<file path="src/rtl/up5k_zx_pkg.sv">
// up5k_zx_pkg: shared state encoding and SPI flash command constants for the ZX ROM loader.
`default_nettype none

package up5k_zx_pkg;

    typedef enum logic [2:0] {
        S_IDLE   = 3'd0,
        S_WAKE   = 3'd1,
        S_CMD    = 3'd2,
        S_DATA   = 3'd3,
        S_WRITE  = 3'd4,
        S_FINISH = 3'd5,
        S_DONE   = 3'd6
    } state_t;

    localparam logic [7:0] FLASH_CMD_READ = 8'h03;
    localparam logic [7:0] FLASH_CMD_WAKE = 8'hAB;
    localparam int         WAKE_WAIT      = 64;

endpackage

`default_nettype wire

</file>
<file path="src/rtl/up5k_zx_rom_loader_spi_byte_xfer.sv">
// spi_byte_xfer: one-byte full-duplex SPI mode-0 shifter, SCK_DIV clk cycles per sck phase.
`default_nettype none

module spi_byte_xfer #(
    parameter int SCK_DIV = 2
) (
    input  logic       clk,
    input  logic       reset,
    input  logic       go,
    input  logic [7:0] tx_byte,
    output logic [7:0] rx_byte,
    output logic       byte_done,
    output logic       active,
    output logic       sck,
    output logic       mosi,
    input  logic       miso
);

    localparam int DIV_W = (SCK_DIV > 1) ? $clog2(SCK_DIV) : 1;

    logic [DIV_W-1:0] div_cnt;
    logic [2:0]       bit_cnt;
    logic [7:0]       tx_sh;
    logic [7:0]       rx_sh;
    logic             phase_end;

    assign phase_end = active && (div_cnt == DIV_W'(SCK_DIV - 1));
    // Asserted during the final high phase so a new byte can start on the same edge sck falls.
    assign byte_done = phase_end && sck && (bit_cnt == 3'd7);
    assign rx_byte   = rx_sh;

    always_ff @(posedge clk or posedge reset) begin
        if (reset) begin
            active  <= 1'b0;
            sck     <= 1'b0;
            mosi    <= 1'b0;
            div_cnt <= '0;
            bit_cnt <= 3'd0;
            tx_sh   <= 8'h00;
            rx_sh   <= 8'h00;
        end else if (go && (!active || byte_done)) begin
            active  <= 1'b1;
            sck     <= 1'b0;
            mosi    <= tx_byte[7];
            tx_sh   <= {tx_byte[6:0], 1'b0};
            div_cnt <= '0;
            bit_cnt <= 3'd0;
        end else if (active) begin
            if (phase_end) begin
                div_cnt <= '0;
                if (!sck) begin
                    sck   <= 1'b1;
                    rx_sh <= {rx_sh[6:0], miso};
                end else begin
                    sck <= 1'b0;
                    if (bit_cnt == 3'd7) begin
                        active <= 1'b0;
                        mosi   <= 1'b0;
                    end else begin
                        bit_cnt <= bit_cnt + 3'd1;
                        mosi    <= tx_sh[7];
                        tx_sh   <= {tx_sh[6:0], 1'b0};
                    end
                end
            end else begin
                div_cnt <= div_cnt + DIV_W'(1);
            end
        end
    end

endmodule

`default_nettype wire

</file>
<file path="src/rtl/up5k_zx_rom_loader.sv">
// up5k_zx_rom_loader: copies the ZX ROM image from SPI flash (one READ burst) into the 16-bit ROM store.
// Optional macro ZX_FLASH_WAKE_EN sends a release-from-deep-power-down (0xAB) before the read.
`default_nettype none

import up5k_zx_pkg::*;

module up5k_zx_rom_loader #(
    parameter logic [23:0] FLASH_OFFSET = 24'h100000,
    parameter int          ROM_WORDS    = 8192,
    parameter int          SCK_DIV      = 2
) (
    input  logic        clk,
    input  logic        reset,
    input  logic        start,
    output logic        flash_csn,
    output logic        flash_sck,
    output logic        flash_mosi,
    input  logic        flash_miso,
    output logic        rom_wen,
    output logic [13:0] rom_addr,
    output logic [15:0] rom_wdata,
    output logic        busy,
    output logic        done
);

    localparam logic [13:0] LAST_ADDR = 14'(ROM_WORDS - 1);
    localparam int          FIN_W     = $clog2(SCK_DIV + 1);
    localparam logic [31:0] CMD_FRAME = {FLASH_CMD_READ, FLASH_OFFSET};

    state_t           state;
    logic [2:0]       cmd_idx;
    logic             pair_hi;
    logic [7:0]       lo_byte;
    logic [FIN_W-1:0] fin_cnt;
    logic             go;
    logic             byte_done;
    logic             xfer_active;
    logic [7:0]       tx_byte;
    logic [7:0]       rx_byte;
`ifdef ZX_FLASH_WAKE_EN
    logic             wake_sent;
    logic [6:0]       wait_cnt;
`endif

    spi_byte_xfer #(
        .SCK_DIV (SCK_DIV)
    ) u_xfer (
        .clk       (clk),
        .reset     (reset),
        .go        (go),
        .tx_byte   (tx_byte),
        .rx_byte   (rx_byte),
        .byte_done (byte_done),
        .active    (xfer_active),
        .sck       (flash_sck),
        .mosi      (flash_mosi),
        .miso      (flash_miso)
    );

    // cmd_idx counts bytes already handed to the shifter, so it selects the next byte to send.
    always_comb begin
        tx_byte = 8'h00;
        if (state == S_CMD) begin
            case (cmd_idx)
                3'd0:    tx_byte = CMD_FRAME[31:24];
                3'd1:    tx_byte = CMD_FRAME[23:16];
                3'd2:    tx_byte = CMD_FRAME[15:8];
                3'd3:    tx_byte = CMD_FRAME[7:0];
                default: tx_byte = 8'h00;
            endcase
        end
`ifdef ZX_FLASH_WAKE_EN
        if (state == S_WAKE) tx_byte = FLASH_CMD_WAKE;
`endif
    end

    // Bytes chain back-to-back except after the odd byte of a pair, where WRITE inserts one clk.
    always_comb begin
        go = 1'b0;
        case (state)
            S_CMD:   go = xfer_active ? byte_done : (cmd_idx == 3'd0);
            S_DATA:  go = byte_done && !pair_hi;
            S_WRITE: go = (rom_addr != LAST_ADDR);
`ifdef ZX_FLASH_WAKE_EN
            S_WAKE:  go = !xfer_active && !wake_sent;
`endif
            default: go = 1'b0;
        endcase
    end

    always_ff @(posedge clk or posedge reset) begin
        if (reset) begin
            state     <= S_IDLE;
            flash_csn <= 1'b1;
            rom_wen   <= 1'b0;
            rom_addr  <= 14'd0;
            rom_wdata <= 16'h0000;
            busy      <= 1'b0;
            done      <= 1'b0;
            cmd_idx   <= 3'd0;
            pair_hi   <= 1'b0;
            lo_byte   <= 8'h00;
            fin_cnt   <= '0;
`ifdef ZX_FLASH_WAKE_EN
            wake_sent <= 1'b0;
            wait_cnt  <= 7'd0;
`endif
        end else begin
            case (state)
                S_IDLE: begin
                    if (start && !done) begin
                        busy      <= 1'b1;
                        rom_addr  <= 14'd0;
                        cmd_idx   <= 3'd0;
                        pair_hi   <= 1'b0;
                        flash_csn <= 1'b0;
`ifdef ZX_FLASH_WAKE_EN
                        wake_sent <= 1'b0;
                        state     <= S_WAKE;
`else
                        state     <= S_CMD;
`endif
                    end
                end
`ifdef ZX_FLASH_WAKE_EN
                S_WAKE: begin
                    if (go) wake_sent <= 1'b1;
                    if (byte_done) begin
                        flash_csn <= 1'b1;
                        wait_cnt  <= 7'd0;
                    end else if (flash_csn) begin
                        if (wait_cnt == 7'(WAKE_WAIT - 1)) begin
                            flash_csn <= 1'b0;
                            state     <= S_CMD;
                        end else begin
                            wait_cnt <= wait_cnt + 7'd1;
                        end
                    end
                end
`endif
                S_CMD: begin
                    if (go && cmd_idx != 3'd4) cmd_idx <= cmd_idx + 3'd1;
                    if (byte_done && cmd_idx == 3'd4) state <= S_DATA;
                end
                S_DATA: begin
                    if (byte_done) begin
                        pair_hi <= !pair_hi;
                        if (!pair_hi) begin
                            lo_byte <= rx_byte;
                        end else begin
                            rom_wdata <= {rx_byte, lo_byte};
                            rom_wen   <= 1'b1;
                            state     <= S_WRITE;
                        end
                    end
                end
                S_WRITE: begin
                    rom_wen <= 1'b0;
                    if (rom_addr == LAST_ADDR) begin
                        flash_csn <= 1'b1;
                        fin_cnt   <= '0;
                        state     <= S_FINISH;
                    end else begin
                        rom_addr <= rom_addr + 14'd1;
                        state    <= S_DATA;
                    end
                end
                S_FINISH: begin
                    if (fin_cnt == FIN_W'(SCK_DIV)) begin
                        busy  <= 1'b0;
                        done  <= 1'b1;
                        state <= S_DONE;
                    end else begin
                        fin_cnt <= fin_cnt + FIN_W'(1);
                    end
                end
                S_DONE:  state <= S_DONE;
                default: state <= S_IDLE;
            endcase
        end
    end

endmodule

`default_nettype wire

</file>
<file path="config.mk">
export PLATFORM = ihp-sg13g2
export DESIGN_NAME = up5k_zx_rom_loader
export DESIGN_NICKNAME = d
export VERILOG_FILES = /design/src/rtl/up5k_zx_pkg.sv /design/src/rtl/up5k_zx_rom_loader_spi_byte_xfer.sv /design/src/rtl/up5k_zx_rom_loader.sv
export SDC_FILE = /design/constraint.sdc
export NUM_CORES = 1
export LEC_CHECK = 0
export ABC_AREA = 1
export BUFFER_PORTS_ARGS = -buffer_cell sg13g2_buf_2
export CORE_AREA = 22 22 128 131
export DETAILED_ROUTE_END_ITERATION = 16
export DIE_AREA = 0 0 150 153
export PLACE_DENSITY = 0.76
export SETUP_SLACK_MARGIN = 0.05
export SYNTH_ARGS = -nofsm -noshare
export SYNTH_HDL_FRONTEND = slang
export SYNTH_SLANG_ARGS = --single-unit
</file>
<file path="constraint.sdc">
create_clock -name clk -period 3 [get_ports clk]
set_input_delay 0.15 -clock clk [delete_from_list [all_inputs] [get_ports clk]]
set_output_delay 0.15 -clock clk [all_outputs]
set_load 0.01 [all_outputs]
</file>
==> results.md <==
- Kind of start point of the critical path: flip-flop
- Die width: 150 um
- Post-Synthesis Cells: between 300 and 400
- Number of antenna violations at the first check in global routing: 0
- Latest clock arrival within the worst-skew pair: about 330 ps
- Proportion of power drawn by the clock network: 0.337
- Vias per cell: 5.88
- Utilization of the core after routing: 0.611
- Number of hold violations in the final report: 0
- GRT Resource Usage Total: 0.0601
- Switching power: about 0.27 mW
- Minimum setup slack after placement: 1100 ps
- Final RePlAce weighted congestion: 0.500
- Clock transition time at the flip-flop clock pins of the worst setup and hold paths: around 30 ps
- Area share of the largest cell type after synthesis: 0.603
- Die area: 23,000 um2
- Total number of placement rows: 28
- I/O pin total: 40
- Die outline height: 153 um
- Register cell area after layout: around 3600 um2
- Number of buffers between clock root and the deepest sink: 2
- Static Leak: around 300 nW
- Fraction of power consumed by combinational cells: 0.009
- Cell chosen for the clock root: sg13g2_buf_4
- Total power density per cell area: 288 nW/um2
- Pins over their fanout limit: 1
- Initial DRT Pass Iterations: 4
- Slack of the worst reg-to-reg path: 1060 ps
- Total detailed-routing wirelength: approximately 9.5 mm
- Largest net degree at the start of global routing: 17
- Share of final-layout standard cells stronger than drive strength 1: 0.148
- Flip-flop and latch count after synthesis: 73
- Endpoint arrival time on the critical path: 2140 ps
- Launching instance or port of the critical path: rom_addr[0]$_DFFE_PP0P_
- Violated checks: max-fanout violations
- Critical path data required time: roughly 3200 ps
- PortBufs: 39
- Syn_area_per_cell: about 16 um2
- Clock tree from TritonCTS: built
- Starting density of the core: 0.531
- DRC violations left: 0
- Setup repair after global routing missed its margin: no
- Cell type with the highest aggregate area in the netlist: sg13g2_dfrbpq_1
- Total negative setup slack: 0 ps
- # Taps: 0
- Finish-stage setup viols: 0
- Part of the total power dissipated in sequential elements: 0.654
- Internal Dissipation: 1.70 mW
- Number of sinks driven by the clock tree: 73
- Relative slew slack: 0.859
- Nets in the synthesized netlist: between 300 and 400
- Clock Skew: ~3.7 ps
- Fraction of the cycle the final worst path needs: 0.647
- Detailed Place HPWL: 7.27 mm
- Status: finished with violations
- Capturing element type of the critical path: flip-flop
- Residual antenna-violating net count after detailed routing: 0
- Synth unique cells: 20
- Pins Over Slew Limit: 0
- Initial detailed-routing violation count: about 140
- Syn Std Cell Area: 5930 um2
- Cell types with the largest area share after synthesis: sg13g2_dfrbpq_1, sg13g2_o21ai_1, sg13g2_nand2_1
- Sequential share of the synthesized area: 0.603
- Worst setup slack after layout: around 1100 ps
- Worst setup path endpoint: rom_addr[1]$_DFFE_PP0P_
- Global-route wire length before repair: between 15 and 20 mm
- Fin nets: 444
- Switching part of the total: 0.136
- Via count of the routed design: approximately 2,600
- Upper clock frequency limit: between 500 and 600 MHz
- Filler cell count in the final layout: 580
- Number of global-route vias before repair: 2,640
- Worst-Margin Slew: ~350 ps
- Clock period minus final worst setup slack: just under 2000 ps
- Number of buffers inserted during clock tree synthesis: 17
- Combined area of the multi-input logic cells: 1960 um2
- Final instance area: 6830 um2
- WS Path Type: flip-flop to flip-flop
- Average wire per cell in the routed design: ~21 um
- HP Class: input pin to async pin
- Number of antenna cells inserted: 0
- Core Box Area: 11,200 um2
- Global route overflow: 0
- Top fanout value on the critical path: 8
- Start of the worst register-to-register path: rom_addr[0]$_DFFE_PP0P_
- Post-cts gate resize count: 0
- Placed inst area: about 6400 um2
- Top_reg_cell synth: sg13g2_dfrbpq_1
- Clock H-tree levels: 4
- Area growth from synthesis to layout: 15.1%
- Maxcap violations: 0
- Worst ir drop on vdd: 1.95 mV
- Reg-to-reg critical path endpoint: rom_addr[1]$_DFFE_PP0P_
- Cell count of the worst reg-to-reg path: 13
- Ys Warns: 1
## final cells by class
type                    instances  area share
clock buffers                  17      0.0574
clock inverters                 7     0.00558
inverters                      63      0.0508
multi-input cells             225       0.287
flip-flops and latches         73       0.524
repair buffers                 60      0.0755
## cells by family after synthesis
logic type,after synthesis,share of synthesized area
buffers and inverters,70,0.0670
AND/OR/NAND/NOR,142,0.193
AO/OA/AOI/OAI,77,0.119
XOR/XNOR,1,0.00245
multiplexers,5,0.0153
flip-flops,73,0.603
## registers in the layout (all words and copies together), names as in the netlist, 2 cells and up
signal and cells:
u_xfer.rx_byte 8, rom_addr 14, fin_cnt 2, rom_wdata 16
lo_byte 8, u_xfer.tx_sh 7, cmd_idx 3, state 3
u_xfer.bit_cnt 3
## repair_timing
item | 4_1_cts | 5_1_grt
hold buffers | 1 | 0
endpoints found under the hold margin | 1 | 0
setup buffers | 0 | 0
## cell usage in the layout, fill, tap and decap left out, types with 16 or more instances in the layout
| master | instances |
|---|---|
| sg13g2_dfrbpq_1 | 73 |
| sg13g2_inv_1 | 68 |
| sg13g2_nand2_1 | 65 |
| sg13g2_o21ai_1 | 55 |
| sg13g2_buf_2 | 39 |
| sg13g2_nor2_1 | 35 |
| sg13g2_nand3_1 | 21 |
| sg13g2_buf_1 | 20 |
| sg13g2_a21oi_1 | 18 |
| sg13g2_buf_8 | 16 |
## power by group through the flow
| stage | clock, mW | sequential (mW) | combinational [mW] |
|---|---|---|---|
| detailed placement | 0 | 1.30 | 0.0173 |
| CTS | 0.676 | 1.28 | 0.0181 |
| global route | 0.715 | 1.28 | 0.0200 |
| floorplan | 0 | 1.30 | 0.00946 |
| global placement | 0 | 1.30 | 0.0169 |
| finish | 0.661 | 1.28 | 0.0177 |
## worst max-delay path, stage by stage, from the launching register on
cell,delay [ps]
sg13g2_dfrbpq_1,230
sg13g2_nand2_2,100
sg13g2_nor3_2,110
sg13g2_nand3_1,200
sg13g2_nor3_2,150
sg13g2_nand3_1,180
sg13g2_nor3_2,160
sg13g2_nand2_1,80
sg13g2_inv_1,60
sg13g2_nand3_1,130
sg13g2_nand2_2,80
sg13g2_inv_2,50
sg13g2_buf_1,160
sg13g2_o21ai_1,130
## how the worst min path moves through the flow
stage                                           start  cells past startpoint  slack [ps]                            end
final                                           reset                      2          80        rom_addr[7]$_DFFE_PP0P_
after global routing                            reset                      2          70        rom_addr[7]$_DFFE_PP0P_
after CTS                                       reset                      2          70        rom_addr[7]$_DFFE_PP0P_
after detailed placement  u_xfer.tx_sh[3]$_DFFE_PP0P_                      2         280    u_xfer.tx_sh[4]$_DFFE_PP0P_
after global placement    u_xfer.tx_sh[5]$_DFFE_PP0P_                      2         280    u_xfer.tx_sh[6]$_DFFE_PP0P_
after floorplan                            flash_miso                      2         260  u_xfer.rx_byte[0]$_DFFE_PP0P_
## stage by stage
step,cells,hold slack (ps),power [mW]
2_1_floorplan,368,264,1.31
3_3_place_gp,420,276,1.31
3_5_place_dp,420,282,1.31
4_1_cts,445,73.0,1.98
5_1_grt,445,74.4,2.02
6_report,445,80.8,1.96
## Yosys cell counts (all sizes together) (2+ instances only)
cell	count
inv	63
nand3	21
a22oi	3
nor3	6
mux2	5
dfrbpq	73
nand2b	4
buf	7
o21ai	55
nor2	35
nand2	70
nand4	2
nor2b	3
a21oi	18
## per-layer routing
metal	part of all wire	vias up	global-route usage	wire length, um
Metal2	0.53	1166	0.150	5030
Metal5	0.0017	-	0	16
Metal3	0.44	52	0.0959	4190
Metal1	-	1395	-	-
Metal4	0.028	2	0	266
Note: power is estimated with default switching activity, not from simulation.
